==> config.mk <==
export PLATFORM = ihp-sg13g2
export DESIGN_NAME = bus_arbiter_flat
export DESIGN_NICKNAME = d
export VERILOG_FILES = /design/src/rtl/bus_pkg.sv /design/src/rtl/bus_arbiter_if.sv /design/src/rtl/bus_arbiter_rr_picker.sv /design/src/rtl/bus_arbiter.sv /design/src/flat_wrapper.sv
export SDC_FILE = /design/constraint.sdc
export NUM_CORES = 1
export LEC_CHECK = 0
export BUFFER_PORTS_ARGS = -buffer_cell sg13g2_buf_2
export CAP_MARGIN = 20
export CORE_ASPECT_RATIO = 0.75
export CORE_MARGIN = 20
export CORE_UTILIZATION = 50
export CTS_CLUSTER_DIAMETER = 80
export DETAILED_ROUTE_END_ITERATION = 16
export HOLD_SLACK_MARGIN = 0.15
export PLACE_DENSITY = 0.85
export SYNTH_ARGS = -nofsm -noshare
export SYNTH_HDL_FRONTEND = slang
export SYNTH_SLANG_ARGS = --single-unit
==> constraint.sdc <==
create_clock -name clk -period 2.2 [get_ports clk]
set_input_delay 0 -clock clk [delete_from_list [all_inputs] [get_ports clk]]
set_output_delay 0 -clock clk [all_outputs]
set_load 0.1 [all_outputs]
==> src/rtl/bus_pkg.sv <==
// Shared types for the arbitrated command bus: command encoding, beat payload
// and arbiter state encoding.
package bus_pkg;

  localparam int ADDR_W = 8;
  localparam int DATA_W = 8;

  typedef enum logic [1:0] {
    BUS_IDLE  = 2'b00,
    BUS_READ  = 2'b01,
    BUS_WRITE = 2'b10
  } bus_cmd_e;

  localparam int CMD_W = $bits(bus_cmd_e);

  typedef struct packed {
    bus_cmd_e            cmd;
    logic [ADDR_W-1:0]   addr;
    logic [DATA_W-1:0]   data;
  } bus_beat_t;

  typedef enum logic {
    ST_IDLE = 1'b0,
    ST_OWN  = 1'b1
  } arb_state_e;

endpackage

==> src/rtl/bus_arbiter_if.sv <==
// Initiator-side request bundle and registered bus-side outputs of the arbiter.
// master = initiator agents, slave = the arbiter itself.
interface bus_arbiter_if #(
  parameter int N_REQ = 4
);
  import bus_pkg::*;

  logic [N_REQ-1:0]              req;
  logic [N_REQ-1:0]              lock;
  logic [N_REQ-1:0][CMD_W-1:0]   cmd_i;
  logic [N_REQ-1:0][ADDR_W-1:0]  addr_i;
  logic [N_REQ-1:0][DATA_W-1:0]  data_i;

  logic [N_REQ-1:0]              gnt;
  bus_cmd_e                      bus_cmd;
  logic [ADDR_W-1:0]             bus_addr;
  logic [DATA_W-1:0]             bus_data;
  logic [$clog2(N_REQ)-1:0]      bus_owner;

  modport master (
    output req, lock, cmd_i, addr_i, data_i,
    input  gnt, bus_cmd, bus_addr, bus_data, bus_owner
  );

  modport slave (
    input  req, lock, cmd_i, addr_i, data_i,
    output gnt, bus_cmd, bus_addr, bus_data, bus_owner
  );

endinterface

==> src/rtl/bus_arbiter_rr_picker.sv <==
// Combinational round-robin pick: first set req bit at or after ptr, wrapping
// from N_REQ-1 to 0.
module rr_picker #(
  parameter int N_REQ = 4
) (
  input  logic [N_REQ-1:0]         req,
  input  logic [$clog2(N_REQ)-1:0] ptr,
  output logic [$clog2(N_REQ)-1:0] idx,
  output logic                     valid
);
  localparam int PTR_W = $clog2(N_REQ);

  logic [PTR_W-1:0] cand;

  // Scan from the farthest offset down so the nearest requester wins last.
  always_comb begin
    idx   = '0;
    valid = 1'b0;
    cand  = '0;
    for (int i = N_REQ - 1; i >= 0; i--) begin
      cand = PTR_W'((int'(ptr) + i) % N_REQ);
      if (req[cand]) begin
        idx   = cand;
        valid = 1'b1;
      end
    end
  end

endmodule

==> src/rtl/bus_arbiter.sv <==
// Round-robin arbiter for a shared registered command bus with capped locked
// bursts; owner changes happen on the releasing edge so no bubble is inserted.
module bus_arbiter
  import bus_pkg::*;
#(
  parameter int N_REQ     = 4,
  parameter int MAX_BURST = 4
) (
  input logic          clk,
  input logic          rst_n,
  bus_arbiter_if.slave bus
);
  localparam int PTR_W = $clog2(N_REQ);
  localparam int CNT_W = $clog2(MAX_BURST + 1);
  localparam logic [PTR_W-1:0] LAST_IDX  = PTR_W'(N_REQ - 1);
  localparam logic [CNT_W-1:0] LAST_BEAT = CNT_W'(MAX_BURST - 1);

  arb_state_e        state, state_n;
  logic [PTR_W-1:0]  owner, owner_n;
  logic [PTR_W-1:0]  rr_ptr, rr_ptr_n;
  logic [CNT_W-1:0]  beat_cnt, beat_cnt_n;
  logic [N_REQ-1:0]  gnt, gnt_n;
  bus_beat_t         beat_q, beat_n;

  logic [PTR_W-1:0]  owner_inc;
  logic [PTR_W-1:0]  pick_ptr;
  logic [PTR_W-1:0]  pick_idx;
  logic              pick_vld;
  logic              beat;
  logic              rel;

  assign owner_inc = (owner == LAST_IDX) ? '0 : owner + 1'b1;
  // On release the search starts just past the old owner, making it lowest priority.
  assign pick_ptr  = (state == ST_OWN) ? owner_inc : rr_ptr;

  rr_picker #(.N_REQ(N_REQ)) u_pick (
    .req   (bus.req),
    .ptr   (pick_ptr),
    .idx   (pick_idx),
    .valid (pick_vld)
  );

  assign beat = (state == ST_OWN) && bus.req[owner];
  assign rel  = (state == ST_OWN) &&
                (!bus.req[owner] || !bus.lock[owner] || (beat_cnt == LAST_BEAT));

  always_comb begin
    state_n    = state;
    owner_n    = owner;
    rr_ptr_n   = rr_ptr;
    beat_cnt_n = beat_cnt;
    gnt_n      = gnt;
    beat_n     = beat_q;
    beat_n.cmd = BUS_IDLE;

    if (beat) begin
      beat_n.cmd  = bus_cmd_e'(bus.cmd_i[owner]);
      beat_n.addr = bus.addr_i[owner];
      beat_n.data = bus.data_i[owner];
      beat_cnt_n  = beat_cnt + 1'b1;
    end

    unique case (state)
      ST_IDLE: begin
        if (pick_vld) begin
          owner_n       = pick_idx;
          gnt_n         = '0;
          gnt_n[pick_idx] = 1'b1;
          beat_cnt_n    = '0;
          state_n       = ST_OWN;
        end
      end
      ST_OWN: begin
        if (rel) begin
          rr_ptr_n   = owner_inc;
          beat_cnt_n = '0;
          gnt_n      = '0;
          if (pick_vld) begin
            owner_n         = pick_idx;
            gnt_n[pick_idx] = 1'b1;
          end else begin
            state_n = ST_IDLE;
          end
        end
      end
      default: state_n = ST_IDLE;
    endcase
  end

  always_ff @(posedge clk or negedge rst_n) begin
    if (!rst_n) begin
      state    <= ST_IDLE;
      owner    <= '0;
      rr_ptr   <= '0;
      beat_cnt <= '0;
      gnt      <= '0;
      beat_q   <= '{cmd: BUS_IDLE, addr: '0, data: '0};
    end else begin
      state    <= state_n;
      owner    <= owner_n;
      rr_ptr   <= rr_ptr_n;
      beat_cnt <= beat_cnt_n;
      gnt      <= gnt_n;
      beat_q   <= beat_n;
    end
  end

  assign bus.gnt       = gnt;
  assign bus.bus_cmd   = beat_q.cmd;
  assign bus.bus_addr  = beat_q.addr;
  assign bus.bus_data  = beat_q.data;
  assign bus.bus_owner = owner;

endmodule
==> src/flat_wrapper.sv <==
// flat-port wrapper written by rule: the top's interface ports become plain ports
module bus_arbiter_flat import bus_pkg::*;
#(
  parameter int N_REQ     = 4,
  parameter int MAX_BURST = 4
)
  (clk, rst_n, bus_req, bus_lock, bus_cmd_i, bus_addr_i, bus_data_i, bus_gnt, bus_bus_cmd, bus_bus_addr, bus_bus_data, bus_bus_owner);
  bus_arbiter_if #(.N_REQ(N_REQ)) bus_i ();
  input logic clk;
  input logic rst_n;
  input wire logic [$bits(bus_i.req)-1:0] bus_req;
  input wire logic [$bits(bus_i.lock)-1:0] bus_lock;
  input wire logic [$bits(bus_i.cmd_i)-1:0] bus_cmd_i;
  input wire logic [$bits(bus_i.addr_i)-1:0] bus_addr_i;
  input wire logic [$bits(bus_i.data_i)-1:0] bus_data_i;
  output wire logic [$bits(bus_i.gnt)-1:0] bus_gnt;
  output wire logic [$bits(bus_i.bus_cmd)-1:0] bus_bus_cmd;
  output wire logic [$bits(bus_i.bus_addr)-1:0] bus_bus_addr;
  output wire logic [$bits(bus_i.bus_data)-1:0] bus_bus_data;
  output wire logic [$bits(bus_i.bus_owner)-1:0] bus_bus_owner;
  assign bus_i.req = bus_req;
  assign bus_i.lock = bus_lock;
  assign bus_i.cmd_i = bus_cmd_i;
  assign bus_i.addr_i = bus_addr_i;
  assign bus_i.data_i = bus_data_i;
  assign bus_gnt = bus_i.gnt;
  assign bus_bus_cmd = bus_i.bus_cmd;
  assign bus_bus_addr = bus_i.bus_addr;
  assign bus_bus_data = bus_i.bus_data;
  assign bus_bus_owner = bus_i.bus_owner;
  bus_arbiter #(.N_REQ(N_REQ), .MAX_BURST(MAX_BURST)) u_core (.clk(clk), .rst_n(rst_n), .bus(bus_i));
endmodule
==> ihp-sg13g2_excerpts/config.mk <==
# Excerpt of ihp-sg13g2/config.mk
# A value set with ?= is a default, which the design's own settings replace.
export DONT_USE_CELLS += \
sg13g2_lgcp_1 \
sg13g2_sighold \
sg13g2_slgcp_1 \
sg13g2_dfrbp_2
export CORE_MARGIN ?= 17.5
export PLACE_DENSITY ?= 0.65
export MIN_ROUTING_LAYER    ?= Metal2
export MAX_ROUTING_LAYER    ?= Metal5
==> ihp-sg13g2_excerpts/tech.lef <==
# Excerpt of ihp-sg13g2/lef/sg13g2_tech.lef
LAYER Metal1
  TYPE ROUTING ;
  DIRECTION HORIZONTAL ;
  PITCH 0.42 ;
  WIDTH 0.16 ;
END Metal1
LAYER Metal2
  TYPE ROUTING ;
  DIRECTION VERTICAL ;
  PITCH 0.48 ;
  WIDTH 0.20 ;
END Metal2
LAYER Metal3
  TYPE ROUTING ;
  DIRECTION HORIZONTAL ;
  PITCH 0.42 ;
  WIDTH 0.20 ;
END Metal3
LAYER Metal4
  TYPE ROUTING ;
  DIRECTION VERTICAL ;
  PITCH 0.48 ;
  WIDTH 0.20 ;
END Metal4
LAYER Metal5
  TYPE ROUTING ;
  DIRECTION HORIZONTAL ;
  PITCH 0.42 ;
  WIDTH 0.20 ;
END Metal5
# Excerpt of ihp-sg13g2/lef/sg13g2_stdcell.lef
SITE CoreSite
  CLASS CORE ;
  SIZE 0.48 BY 3.78 ;
END CoreSite
==> ihp-sg13g2_excerpts/setRC.tcl <==
# Excerpt of ihp-sg13g2/setRC.tcl
# kohm/um and pF/um, for estimates until the routed wires are extracted.
set_layer_rc -layer Metal2 -resistance 2.53519E-03 -capacitance 1.69121E-04
set_layer_rc -layer Metal3 -resistance 1.54329E-03 -capacitance 1.82832E-04
set_layer_rc -layer Metal4 -resistance 6.31424E-04 -capacitance 1.66454E-04
set_layer_rc -layer Metal5 -resistance 6.84051E-04 -capacitance 8.57431E-05
set_wire_rc -signal -resistance 2.07259E-03 -capacitance 1.73072E-04
set_wire_rc -clock -resistance 2.48603E-03 -capacitance 1.44812E-04
==> ihp-sg13g2_excerpts/cells.lib <==
/* Parts of the Liberty data used for synthesis and timing (excerpt, values as in the source).
   Cells: for some kinds of gate, the type with the most instances after synthesis (run 1). It also
   covers part of the worst setup path after synthesis (run 1). Some of that path's arcs have their
   delay table, in full. Where several tables fit an arc's edges, the slowest sets its delay; tables
   that set no delay on this path are left out. Other cells, attributes and tables are omitted. */
/* ihp-sg13g2/lib/sg13g2_stdcell_typ_1p20V_25C.lib */
library (sg13g2_stdcell_typ_1p20V_25C) {
  delay_model : table_lookup;
  capacitive_load_unit (1,pf);
  leakage_power_unit : "1pW";
  time_unit : "1ns";
  voltage_unit : "1V";
  nom_temperature : 25;
  nom_voltage : 1.2;
  operating_conditions (sg13g2_stdcell_typ_1p20V_25C) {
    process : 1;
    temperature : 25;
    voltage : 1.2;
  }
  lu_table_template (TIMING_DELAY_7x7ds1) {
    variable_1 : input_net_transition;
    variable_2 : total_output_net_capacitance;
  }
  cell (sg13g2_buf_8) {
    area : 23.5872;
    pin (X) {
      direction : "output";
      function : "A";
      timing () {
        related_pin : "A";
        timing_sense : positive_unate;
        timing_type : combinational;
        cell_rise (TIMING_DELAY_7x7ds1) {
          index_1 ("0.0186, 0.0966, 0.174, 0.3294, 0.6408, 1.263, 2.5074");
          index_2 ("0.001, 0.1872, 0.312, 0.5184, 0.864, 1.44, 2.4");
          values ( \
            "0.0558704, 0.128711, 0.172578, 0.244419, 0.365035, 0.565099, 0.898737", \
            "0.0936785, 0.167695, 0.211413, 0.283443, 0.403843, 0.604508, 0.938082", \
            "0.118276, 0.194256, 0.23788, 0.309986, 0.430223, 0.630608, 0.964049", \
            "0.153844, 0.234287, 0.277558, 0.348997, 0.468887, 0.668695, 1.00243", \
            "0.202884, 0.292883, 0.335451, 0.406911, 0.526009, 0.725633, 1.05896", \
            "0.269509, 0.377137, 0.419155, 0.489546, 0.608051, 0.806617, 1.13888", \
            "0.359444, 0.487487, 0.536873, 0.606497, 0.725066, 0.923544, 1.25452" \
          );
        }
      }
    }
    pin (A) {
      direction : "input";
      capacitance : 0.00856578;
      rise_capacitance : 0.00870885;
      fall_capacitance : 0.00842272;
    }
  }
  cell (sg13g2_dfrbpq_1) {
    area : 48.9888;
    cell_leakage_power : 510.516;
    pin (Q) {
      direction : "output";
      function : "IQ";
    }
    pin (CLK) {
      direction : "input";
      capacitance : 0.00276968;
      rise_capacitance : 0.00296935;
      fall_capacitance : 0.00253673;
    }
    pin (D) {
      direction : "input";
      capacitance : 0.00141962;
      rise_capacitance : 0.00140953;
      fall_capacitance : 0.00142972;
    }
    pin (RESET_B) {
      direction : "input";
      capacitance : 0.00508666;
      rise_capacitance : 0.00509659;
      fall_capacitance : 0.00507838;
    }
    ff (IQ,IQN) {
      clear : "RESET_B'";
      clocked_on : "CLK";
      next_state : "D";
    }
  }
  cell (sg13g2_mux2_1) {
    area : 18.144;
    pin (X) {
      direction : "output";
      function : "(!S*A0)+(S*A1)";
      timing () {
        related_pin : "S";
        timing_sense : negative_unate;
        timing_type : combinational;
        when : "(A0 * !A1)";
        cell_fall (TIMING_DELAY_7x7ds1) {
          index_1 ("0.0186, 0.0966, 0.174, 0.3294, 0.6408, 1.263, 2.5074");
          index_2 ("0.001, 0.0234, 0.039, 0.0648, 0.108, 0.18, 0.3");
          values ( \
            "0.138607, 0.204684, 0.240811, 0.299048, 0.395457, 0.555442, 0.821987", \
            "0.171992, 0.237997, 0.274246, 0.332492, 0.428918, 0.58914, 0.855724", \
            "0.193266, 0.259153, 0.295551, 0.353757, 0.450214, 0.610351, 0.876965", \
            "0.223782, 0.289763, 0.326061, 0.384371, 0.480781, 0.640974, 0.90745", \
            "0.268417, 0.334422, 0.370815, 0.429111, 0.525507, 0.685743, 0.952196", \
            "0.330238, 0.396961, 0.433315, 0.491585, 0.588106, 0.748273, 1.01484", \
            "0.412935, 0.481315, 0.517845, 0.576458, 0.672935, 0.833431, 1.0999" \
          );
        }
      }
    }
    pin (A0) {
      direction : "input";
      capacitance : 0.00278055;
      rise_capacitance : 0.00282301;
      fall_capacitance : 0.00273808;
    }
    pin (A1) {
      direction : "input";
      capacitance : 0.00288461;
      rise_capacitance : 0.0029269;
      fall_capacitance : 0.00284232;
    }
    pin (S) {
      direction : "input";
      capacitance : 0.00505031;
      rise_capacitance : 0.00509659;
      fall_capacitance : 0.00500403;
    }
  }
  cell (sg13g2_mux4_1) {
    area : 38.1024;
    cell_leakage_power : 464.975;
    pin (X) {
      direction : "output";
      function : "(A0*(!S0*!S1))+(A1*(S0*!S1))+(A2*(!S0*S1))+(A3*(S0*S1))";
    }
    pin (A0) {
      direction : "input";
      capacitance : 0.0027824;
      rise_capacitance : 0.00282588;
      fall_capacitance : 0.00273892;
    }
    pin (A1) {
      direction : "input";
      capacitance : 0.00275974;
      rise_capacitance : 0.00280055;
      fall_capacitance : 0.00271894;
    }
    pin (A2) {
      direction : "input";
      capacitance : 0.00278105;
      rise_capacitance : 0.0028228;
      fall_capacitance : 0.0027393;
    }
    pin (A3) {
      direction : "input";
      capacitance : 0.00284281;
      rise_capacitance : 0.00288339;
      fall_capacitance : 0.00280222;
    }
    pin (S0) {
      direction : "input";
      capacitance : 0.00824878;
      rise_capacitance : 0.00983066;
      fall_capacitance : 0.0066669;
    }
    pin (S1) {
      direction : "input";
      capacitance : 0.00501805;
      rise_capacitance : 0.0050733;
      fall_capacitance : 0.0049628;
    }
  }
  cell (sg13g2_o21ai_1) {
    area : 9.072;
    cell_leakage_power : 126.64;
    pin (Y) {
      direction : "output";
      function : "!((A1+A2)*B1)";
    }
    pin (A1) {
      direction : "input";
      capacitance : 0.00337155;
      rise_capacitance : 0.00346418;
      fall_capacitance : 0.00327892;
    }
    pin (A2) {
      direction : "input";
      capacitance : 0.0033406;
      rise_capacitance : 0.00352754;
      fall_capacitance : 0.00315366;
    }
    pin (B1) {
      direction : "input";
      capacitance : 0.00320963;
      rise_capacitance : 0.00329962;
      fall_capacitance : 0.00311964;
    }
  }
}
# ---- After elaboration in Yosys (flattened, before gate mapping)
# Index checks and enable logic that the tools add are counted.
dict set report totals {
  regBits 30
  memories 0
  elab_cells 79
  latch_bits 0
  output_inout_bits 24
  mem_bits_ro 0
  ramBits 0
}
dict set report op_classes {
  multipliers 0
  n_mux 45
  shift 0
  eq_ne 4
  div_mod_pow 0
  bitwise 1
  add_sub_neg 5
  magnitude_cmp 7
  n_reduce_logical 9
}
# op n
set op_table {}
lappend op_table {{8-bit binary-select mux with 2-bit select} 2}
lappend op_table {{2-bit by 3-bit less-than comparator with 1-bit output, second input constant} 6}
lappend op_table {{18-bit two-way mux} 1}
lappend op_table {{2-bit two-way mux} 9}
lappend op_table {{8-bit two-way mux} 2}
lappend op_table {{1-bit two-way mux} 13}
lappend op_table {{1-bit binary-select mux with 2-bit select} 6}
lappend op_table {{4-bit two-way mux} 3}
lappend op_table {{3-bit two-way mux} 3}
lappend op_table {{4-bit case mux with 2 select lines} 1}
lappend op_table {{3-bit case mux with 2 select lines} 1}
lappend op_table {{2-bit by 1-bit adder with 2-bit output, second input constant} 2}
lappend op_table {{2-bit adder, second input constant} 2}
lappend op_table {{2-bit binary-select mux with 2-bit select} 1}
lappend op_table {{2-bit case mux with 2 select lines} 1}
lappend op_table {{2-bit AND reduction} 2}
lappend op_table {{3-bit by 1-bit adder with 3-bit output, second input constant} 1}
lappend op_table {{3-bit by 2-bit equality test with 1-bit output, second input constant} 1}
lappend op_table {{1-bit logical AND} 3}
lappend op_table {{1-bit demux with 2-bit select} 1}
lappend op_table {{2-bit equality test, second input constant} 1}
lappend op_table {{2-bit by 1-bit greater-or-equal comparator with 1-bit output, second input constant} 1}
lappend op_table {{1-bit zero test} 2}
lappend op_table {{1-bit logical OR} 2}
lappend op_table {{4 further kinds} 4}

# ---- Longest topological paths before layout
# Gate-level depths: netlist (run 1).
dict set report depth {
  ltp_word 17
  depth_mapped 8
}

# ---- By module
# Synthesis (run 1) repeated with hierarchy kept, for this count alone.
dict set report hier_totals {
  cells_unflattened 152
  hier_area_um2 3541.6
}
# module n_inst area_per_inst_um2 seq_area_each_um2 cells_each
set modules_own_cells {}
lappend modules_own_cells {bus_arbiter 1 3407.4 1469.7 139}
lappend modules_own_cells {rr_picker 1 134.3 0.0 13}

# ---- Worst setup path after synthesis (run 1)
# Ideal clock, no wire load.
dict set report synth_path {
  path_type {register -> register}
  from {reg u_core.owner[1], in the netlist u_core.bus.bus_owner[1]}
  to {reg u_core.beat_q (netlist bit u_core.bus.bus_addr[6])}
  arrival_ns 1.295
  path_buffers 3
  period_less_slack_ns 1.421
  setup_ns 0.126
  setup_slack_ns 0.779
  stages_incl_launch_ff 7
  path_cell_list {dfrbpq_1 buf_8 mux4_1 nand2_1 buf_4 buf_8 mux2_1}
}
dict set report synth_via {
  elab_chain_len 3
  word_cells_on_any_way 5
  cone_classes {4 x mux; 1 x reduce/logical}
}
# item line
set synth_rtl {}
lappend synth_rtl {{start: declaration} bus_arbiter.sv:19} ;# logic [PTR_W-1:0] owner, owner_n;
lappend synth_rtl {{start signal: assignment} bus_arbiter.sv:100} ;# owner <= owner_n;
lappend synth_rtl {{1-bit binary-select mux with 2-bit select} bus_arbiter.sv:43} ;# assign beat = (state == ST_OWN) && bus.req[owner];
lappend synth_rtl {{1-bit two-way mux (implied by the code)} bus_arbiter.sv:43}
lappend synth_rtl {{1-bit logical AND} bus_arbiter.sv:43}
lappend synth_rtl {{end signal: assignment} bus_arbiter.sv:97} ;# beat_q <= '{cmd: BUS_IDLE, addr: '0, data: '0};
lappend synth_rtl {{end signal: assignment} bus_arbiter.sv:104} ;# beat_q <= beat_n;
lappend synth_rtl {{end: declaration} bus_arbiter.sv:23} ;# bus_beat_t beat_q, beat_n;
# Parallel ways exist; a longest one is shown, timed or not. The select of a mux whose other input is x is not followed.
# A chain may end at the register's enable or synchronous reset.

# ---- Final worst setup path (run 1)
dict set report layout_path {
  from {reg u_core.owner[0], in the netlist u_core.bus.bus_owner[0]}
  to {reg u_core.beat_q (netlist bit u_core.bus.bus_data[4])}
}
# Same word-level chain as after synthesis.

# ---- The excerpt's cells in the synthesized netlist (run 1)
# cell_type n total_area_um2
set synth_cell_usage {}
lappend synth_cell_usage {dfrbpq_1 30 1469.7}
lappend synth_cell_usage {mux4_1 19 723.9}
lappend synth_cell_usage {mux2_1 19 344.7}
lappend synth_cell_usage {o21ai_1 10 90.7}
lappend synth_cell_usage {buf_8 3 70.8}
lappend synth_cell_usage {{types not in the excerpt (22)} 72 754.8}
lappend synth_cell_usage {total 153 3454.6}

# ---- Cell delays on the worst setup path before layout (run 1)
# Ideal clock, no wire load.
dict set report synth_launch {
  path_type {register -> register}
  launch_clk_at_ns 0.0000
}
# cell_type arc edge_in_out input_slew_ns load_pF arc_delay_ns
set synth_path_arcs {}
lappend synth_path_arcs {dfrbpq_1 {CLK -> Q} {rise -> rise} 0.0000 0.1087 0.4492}
lappend synth_path_arcs {buf_8 {A -> X} {rise -> rise} 0.4451 0.0312 0.1857}
lappend synth_path_arcs {mux4_1 {S0 -> X} {rise -> fall} 0.0471 0.0086 0.2366}
lappend synth_path_arcs {nand2_1 {B -> Y} {fall -> rise} 0.0556 0.0039 0.0479}
lappend synth_path_arcs {buf_4 {A -> X} {rise -> rise} 0.0428 0.0546 0.1278}
lappend synth_path_arcs {buf_8 {A -> X} {rise -> rise} 0.0705 0.0468 0.0991}
lappend synth_path_arcs {mux2_1 {S -> X} {rise -> fall} 0.0386 0.0014 0.1484}
dict set report synth_capture {
  arrival_ns 1.2947
  required_time_ns 2.0739
  setup_slack_ns 0.7792
}

==> results of run 1 <==
==> registers in the layout, summed over array words and instances, names as in the netlist <==
name,flops
u_core.bus.bus_addr,8
u_core.bus.bus_data,8
u_core.state,1
u_core.bus.bus_owner,2
u_core.rr_ptr,2
u_core.bus.bus_cmd,2
u_core.beat_cnt,3
u_core.bus.gnt,4
==> path summary, 6_finish.rpt <==
path                       slack (ps)                     end  cells after the start
setup / recovery                  380  u_core.bus.bus_data[4]                      5
hold / removal                    160  u_core.bus.bus_data[6]                      3
setup reg to reg                  380  u_core.bus.bus_data[4]                      5
hold reg to reg                   290       u_core.bus.gnt[3]                      2
max in group asynchronous        1320       u_core.bus.gnt[0]                      4
min in group asynchronous         360  u_core.bus.bus_addr[5]                      2
==> cell families (layout without fill, tap and decap cells) <==
| logic type | after synthesis | after routing |
|---|---|---|
| AOI/OAI and AO/OA | 19 | 19 |
| xor gates and xnor gates | 4 | 4 |
| buffers and inverters | 17 | 176 |
| DFF | 30 | 30 |
| muxes | 38 | 38 |
| and+or+nand+nor | 45 | 45 |
==> placed cells by master, fill, tap and decap left out, types with 4 or more instances in the layout <==
master         instances
mux2_1                19
nand3b_1               5
dfrbpq_1              30
inv_1                  8
buf_4                  9
buf_1                 15
mux4_1                19
nand2_1               10
o21ai_1               10
and2_1                 5
a221oi_1               6
nand3_1                7
nand2b_1               4
buf_2                105
dlygate4sd3_1         39
==> per-layer routing <==
| metal | up-vias | wire (um) | share of wire, % | global-route usage, % |
|---|---|---|---|---|
| Metal5 | - | 3 | 0.031 | 0 |
| Metal4 | 2 | 242 | 2.5 | 0.155 |
| Metal3 | 40 | 4290 | 44 | 13.7 |
| Metal2 | 829 | 5220 | 54 | 23.0 |
| Metal1 | 937 | - | - | - |
==> per-stage QoR <==
step / instances / setup slack [ps] / cell area [um2] / util, % / hold WS [ps]
after global placement: 262 / 826 / 4330 / 66.7 / 204
after CTS: 312 / 423 / 5110 / 78.7 / 153
after detailed placement: 262 / 804 / 4330 / 66.7 / 208
after floorplan: 153 / 779 / 3450 / - / 97.0
after global routing: 312 / 324 / 5110 / 78.7 / 158
final: 312 / 378 / 5110 / 78.7 / 163
==> worst max-delay path, cell delays in order (launching register included) <==
cell and delay, ps:
dfrbpq_1 270, buf_1 210, buf_1 380, mux4_1 330, dlygate4sd3_1 400, mux2_1 110
==> layout make-up <==
class	instances	area [um2]
sequential	30	1470
multi-input combinational	106	1770
clock buffer	9	131
clock inverter	2	10.9
fill	246	1390
timing repair buffer	159	1700
inverter	6	32.7
==> where the power goes <==
| part | internal (mW) | total [mW] | switching, mW |
|---|---|---|---|
| sequential | 1.08 | 1.19 | 0.109 |
| combinational | 0.940 | 2.15 | 1.21 |
| clock | 0.152 | 0.282 | 0.131 |
==> results.toml, run 1 <==
[synthesis]
synth_comb_area_leader = "multiplexers"
ys_ff_latch = 30
netlist_top_cells_count = "30 x dfrbpq_1, 19 x mux2_1, 19 x mux4_1"
ys_seq_area_share_pct = 42.5
yosysTopAreaCell = "dfrbpq_1"
synth_compound_area_share_pct = 6.20
ys_top_cells_by_area = "dfrbpq_1 43%, mux4_1 21%, mux2_1 10%, o21ai_1 2.6%, a221oi_1 2.5%"
synth.net_count = 235
synthSimpleGateAreaFrac_pct = 12.4
synth_xor_area_share_pct = 1.68
avgSynthCellArea_um2 = 22.6
yosysWarningCount = 1
synth_cells = 153
yosysTopAreaCellShare_pct = 42.5
synth.distinct_cells = 27
netlist_area_um2 = 3450
synth.most_common_cell = "dfrbpq_1"
synthFlopType = "dfrbpq_1"
synthMuxAreaShare_pct = 30.9

[die]
rows = 18
pin_count = 106
dieArea_um2 = 15200
start_util_pct = 53.2
dieHeight_um = 112
tap_cells = 0
core_um2 = 6500
die_w_um = 136

[cts]
htreeDepth = 3
cts_setup_buffers = 0
cts.sinks = 30
ctsHoldBuffers = 39
cts_tree = "built"
cts_buffers = 9
cts_max_path_buffers = 2
post_cts_resized = 0
clk_latency_ps = 220
root_buffer = "buf_4"
clkTransAtPathRegs_ps = 40

[final_layout]
nNetsFinal = 394
syn_to_final_growth_pct = 48.0
drive_gt1_share_pct = 36.9
diodes = 0

[worst_setup_path]
timing.rr.start = "u_core.bus.bus_owner[0]"
worstPathArrival_ps = 1920
crit_path_end_kind = "register"
cp-startpoint = "u_core.bus.bus_owner[0]"
startpoint_type = "register"
worstPathMaxFanout = 8
worstPathRequired_ps = 2300
crit_type = "reg -> reg"

[grt]
grt_max_degree = 9
grt_overflow = 0
first_global_vias = 1947
antenna_found_initial = 0
track_usage_pct = 8.93
grt_pass1_wl_um = 14500

[power_and_ir_drop]
leakagePower_nw = 136
powerDensity_nw_per_um2 = 709
ir_drop_mv = 5.11
power_mw = 3.62

[hold_path]
min-delay-start = "bus_data_i[30]"
hold_path.class = "in -> reg"

[route]
num_vias = 1808
first_iter_violations = 100
final_antenna_net_count = 0
routedWlPerCell_um = 31.3
vias_per_cell = 5.79
firstDrtPassIters = 4
drc = 0
routed_wirelength_um = 9760

[timing]
drv_slew = 0
max_freq_mhz = 549
drv_fanout = 0
finalClockSkew_ps = 2.32
relSlewSlack_pct = 83.6
hold_violations = 0
setup-tns-final_ps = 0
rsz0062_at_grt = "false"
setup_violations = 0
worst-slew-pin-transition_ps = 412
min_period_ps = 1820
period_share_pct = 82.8

[placement]
globalplace.congestion = 0.631
dpl.hpwl_um = 7200
io_buffer_count = 105

[job]
max_cap_violations = 0

[status]
status = "finished, final reports clean"
Power figures use the tool's default switching activity.
==> inputs of run 2 (changes only) <==
- CORE_UTILIZATION: 50 -> 48
- PLACE_DENSITY: 0.85 -> 0.82
- clock period: 2.2 -> 1.85 ns (I/O delays scaled with it)
==> run 2 against run 1 <==
  * Die area increased by 2.8%
  * First-iteration DRC count increased by 39%
  * Critical endpoint is now u_core.bus.bus_addr[0]
  * Setup slack got worse by 280 ps
  * Final area increased by 1.1%
  * Clock skew increased by 1.5 ps
  * Largest cell class unchanged
  * Sequential cell count unchanged
  * Sequential power increased by 19%
  * Cell count increased by 1.3%
  * Via count increased by 1.1%
==> results.toml, run 2 (synthesis gave the netlist of run 1 again) <==
[route]
final_antenna_net_count = 0
first_iter_violations = 139
routed_wirelength_um = 9610
vias_per_cell = 5.78
firstDrtPassIters = 4
num_vias = 1827
drc = 0
routedWlPerCell_um = 30.4

[worst_setup_path]
endpoint = "u_core.bus.bus_addr[0]"
crit_path_end_kind = "register"
worstReg2RegEnd = "u_core.bus.bus_addr[0]"
worstPathArrival_ps = 1850
worstPathRequired_ps = 1950
worstPathMaxFanout = 8
rr_worst_depth = 5
timing.rr.start = "u_core.bus.bus_owner[0]"
crit_type = "reg -> reg"
reg2reg_slack_ps = 100
startpoint_type = "register"
cp-startpoint = "u_core.bus.bus_owner[0]"

[timing]
drv_slew = 0
max_freq_mhz = 571
rsz0062_at_grt = "false"
setup-tns-final_ps = 0
worst-slew-pin-transition_ps = 384
min_period_ps = 1750
drv_fanout = 0
period_share_pct = 94.7
setup_violations = 0
hold_violations = 0
finalClockSkew_ps = 3.79
relSlewSlack_pct = 84.7

[placement]
globalplace.congestion = 0.615
dpl.hpwl_um = 7140
io_buffer_count = 105

[final_layout]
nNetsFinal = 398
fill_cells = 239
syn_to_final_growth_pct = 49.6
layout_common_cells = "105 x buf_2, 42 x dlygate4sd3_1, 30 x dfrbpq_1"
drive_gt1_share_pct = 36.4
final_common_cell = "buf_2"
diodes = 0

[power_and_ir_drop]
p_int_mw = 2.60
powerDensity_nw_per_um2 = 829
leakagePower_nw = 144
swShare_pct = 39.4
power_mw = 4.29
switchingPower_mw = 1.69
combPwrFrac_pct = 59.1
ir_drop_mv = 9.34
power_frac_clock_pct = 7.7
seq_power_share_pct = 33.2

[status]
status = "finished, final reports clean"

[grt]
grt_pass1_wl_um = 13900
first_global_vias = 1950
grt_max_degree = 9
grt_overflow = 0
antenna_found_initial = 0
track_usage_pct = 8.36

[die]
start_util_pct = 52.1
tap_cells = 0
pin_count = 106
core_um2 = 6630
dieHeight_um = 113
dieArea_um2 = 15700
die_w_um = 138
rows = 18

[cts]
clk_latency_ps = 210
cts_buffers = 9
cts.sinks = 30
htreeDepth = 3
clkTransAtPathRegs_ps = 40
cts_max_path_buffers = 2
root_buffer = "buf_4"
cts_tree = "built"

[job]
max_cap_violations = 0

[hold_path]
hold_path.class = "in -> reg"
run 2: metrics by stage:
step / utilization (%) / hold slack [ps] / worst slack, ps / cell area [um2] / cells
CTS: 77.5 / 150 / 98.1 / 5140 / 314
global route: 78.0 / 157 / 15.5 / 5170 / 316
detailed placement: 65.5 / 203 / 466 / 4340 / 263
floorplan: - / 97.0 / 429 / 3450 / 153
finish: 78.0 / 162 / 97.5 / 5170 / 316
global placement: 65.5 / 198 / 510 / 4340 / 263
run 2: worst max-delay path, cell delays in order (launching register included):
cell and delay [ps]:
dfrbpq_1 280, buf_1 190, buf_1 350, mux4_1 320, dlygate4sd3_1 390, mux2_1 110
run 2: cell type report:
class / instances / area [um2] / share of cell area, %
multi-input combinational: 106 / 1770 / 34.3
timing repair buffer: 163 / 1750 / 33.9
sequential: 30 / 1470 / 28.4
clock buffer: 9 / 131 / 2.53
inverter: 6 / 32.7 / 0.632
clock inverter: 2 / 10.9 / 0.211
run 2: metal layers:
layer   share of wire [%]  vias to the layer above  global-route usage, %  wire, um
Metal5                  0                        -                      0         0
Metal4                5.1                        0                  0.186       488
Metal3                 39                       66                   11.7      3760
Metal2                 56                      816                   23.4      5360
Metal1                  -                      945                      -         -
run 2: worst min path at each step:
stage	to	cells past startpoint	slack, ps	startpoint
finish	u_core.bus.bus_addr[3]	3	160	bus_addr_i[27]
global route	u_core.bus.bus_addr[3]	3	160	bus_addr_i[27]
CTS	u_core.bus.bus_addr[3]	3	150	bus_addr_i[3]
detailed placement	u_core.bus.bus_data[5]	1	200	rst_n
global placement	u_core.bus.bus_data[5]	1	200	rst_n
floorplan	u_core.beat_cnt[0]	0	100	rst_n
run 2: what timing repair did:
item | CTS | global route
hold buffers | 40 | 2
resized for setup | 0 | 0
setup buffers | 0 | 0
endpoints found under the hold margin | 25 | 1
run 2: power groups by stage:
stage | Combinational (mW) | Clock (mW) | Sequential [mW]
finish | 2.53 | 0.332 | 1.42
global route | 2.64 | 0.358 | 1.45
CTS | 2.50 | 0.334 | 1.43
detailed placement | 2.27 | 0 | 1.43
global placement | 2.24 | 0 | 1.42
floorplan | 1.10 | 0 | 2.25
==> inputs of run 3 (changes only) <==
- CORE_UTILIZATION: 48 -> 43
- PLACE_DENSITY: 0.82 -> 0.74
==> run 3 against run 2 <==
  * Setup slack lost 26 ps
  * Die area grew 7.8%
  * Wire length is 1.8% lower
  * Sequential power about the same
  * First-iteration DRC count decreased by 0.72%
  * Hold slack lost 6.7 ps
  * Sequential share of layout area grew 0.32 points
  * Via count decreased by 3.0%
  * Critical endpoint is now u_core.bus.bus_data[7]
  * Highest routed layer unchanged
==> results.toml, run 3 (synthesis gave the netlist of run 1 again) <==
[timing]
setup_violations = 0
hold_violations = 0
max_freq_mhz = 562
setup-tns-final_ps = 0
holdWs_ps = 155
rsz0062_at_grt = "false"
min_period_ps = 1780
drv_fanout = 0
drv_slew = 0
worst-slew-pin-transition_ps = 393
finalClockSkew_ps = 2.87
relSlewSlack_pct = 84.3
period_share_pct = 96.1

[power_and_ir_drop]
ir_drop_mv = 8.42
leakagePower_nw = 189
powerDensity_nw_per_um2 = 833

[route]
drt-metal2-wl_um = 5290
routedWlPerCell_um = 30.2
route.metal3.wl_um = 3910
num_vias = 1773
first_iter_violations = 138
drc = 0
vias_per_cell = 5.66
routed.top_layer = "Metal4"
routed_wirelength_um = 9440
final_antenna_net_count = 0
metal4WireLength_um = 243
firstDrtPassIters = 5

[grt]
grt_pass1_wl_um = 14000
track_usage_pct = 7.75
antenna_found_initial = 0
grt_max_degree = 9
grt_overflow = 0
first_global_vias = 1959

[worst_setup_path]
worstPathMaxFanout = 8
critical_path.cell_chain = "buf_1, buf_1, mux4_1, dlygate4sd3_1, mux2_1"
worst-path-buf-inv = 3
crit_cells = 5
slowest_delay_ps = 400
crit_type = "reg -> reg"
rr_worst_depth = 5
worstPathArrival_ps = 1880
timing.rr.start = "u_core.bus.bus_owner[0]"
worstPathRequired_ps = 1950
startpoint_type = "register"
critPathSlowestCell = "dlygate4sd3_1"
cp_common_cell = "buf_1"
worstReg2RegEnd = "u_core.bus.bus_data[7]"
crit_path_end_kind = "register"
reg2reg_slack_ps = 70
cp_top_family = "buffers and inverters"

[cts]
cts_max_path_buffers = 2
post_cts_resized = 0
cts_setup_buffers = 0
clkTransAtPathRegs_ps = 40
ctsHoldBuffers = 38
cts.sinks = 30
cts_buffers = 9
clk_latency_ps = 210
root_buffer = "buf_4"
htreeDepth = 3
cts_tree = "built"

[hold_path]
min-delay-start = "bus_data_i[1]"
worstHoldPathCells = 3
hold_end = "u_core.bus.bus_data[1]"
hold_path.class = "in -> reg"

[die]
core_um2 = 7410
dieArea_um2 = 16900
pin_count = 106
rows = 19
dieHeight_um = 118
tap_cells = 0
start_util_pct = 46.6
die_w_um = 144

[placement]
dpl.hpwl_um = 7180
io_buffer_count = 105
globalplace.congestion = 0.609

[job]
max_cap_violations = 0

[status]
status = "finished, final reports clean"

[final_layout]
fill_cells = 342
final_util_pct = 69.0
drive_gt1_share_pct = 36.7
seqCellArea_um2 = 1470
diodes = 0
nNetsFinal = 395
syn_to_final_growth_pct = 48.0
multi_input_area_um2 = 1770
final_common_cell = "buf_2"
layout_common_cells = "105 x buf_2, 38 x dlygate4sd3_1, 30 x dfrbpq_1"
[run 3: changes by cell type in the layout (fill, tap and decap cells not counted)]
cell | before | now
dlygate4sd3_1 | 42 | 38
buf_1 | 16 | 17
[run 3: cell type report]
cell class	count	share of cell area [%]
repair buffers	160	33.2
multi-input cells	106	34.6
clock buffers	9	2.56
flip-flops and latches	30	28.8
inverters	6	0.639
clock inverters	2	0.213
[run 3: tightest hold or removal path, delay by kind of cell]
family	cells	cell delay, ps
mux	2	260
buf+inv	1	50
[run 3: where the power goes]
| group | switching [mW] | internal, mW | total (mW) |
|---|---|---|---|
| clock network | 0.144 | 0.180 | 0.325 |
| registers | 0.125 | 1.29 | 1.42 |
| logic | 1.40 | 1.12 | 2.52 |
| total | 1.67 | 2.59 | 4.26 |
[run 3: how the worst max path moves through the flow]
| stage | start | endpoint | slack, ps |
|---|---|---|---|
| 5_1_grt | u_core.bus.bus_owner[0] | u_core.bus.bus_data[7] | 2 |
| 2_1_floorplan | u_core.bus.bus_owner[1] | u_core.bus.bus_addr[6] | 430 |
| 3_3_place_gp | u_core.bus.bus_owner[1] | u_core.bus.bus_owner[0] | 510 |
| 6_report | u_core.bus.bus_owner[0] | u_core.bus.bus_data[7] | 70 |
| 4_1_cts | u_core.bus.bus_owner[0] | u_core.bus.bus_addr[1] | 110 |
| 3_5_place_dp | u_core.bus.bus_owner[0] | u_core.bus.bus_addr[0] | 480 |
[run 3: stage by stage]
stage                     total power [mW]  instance area (um2)  instances  setup WS (ps)
after floorplan                       3.35                 3450        153            429
after global placement                3.67                 4350        264            508
after detailed placement              3.69                 4350        264            480
after CTS                             4.26                 5110        313            108
after global routing                  4.43                 5110        313           2.12
final                                 4.26                 5110        313           71.3
[run 3: metal layers]
layer / vias up / track usage [%]
Metal1: 943 / -
Metal5: - / 0
Metal2: 793 / 20.0
Metal4: 0 / 0
Metal3: 37 / 11.8
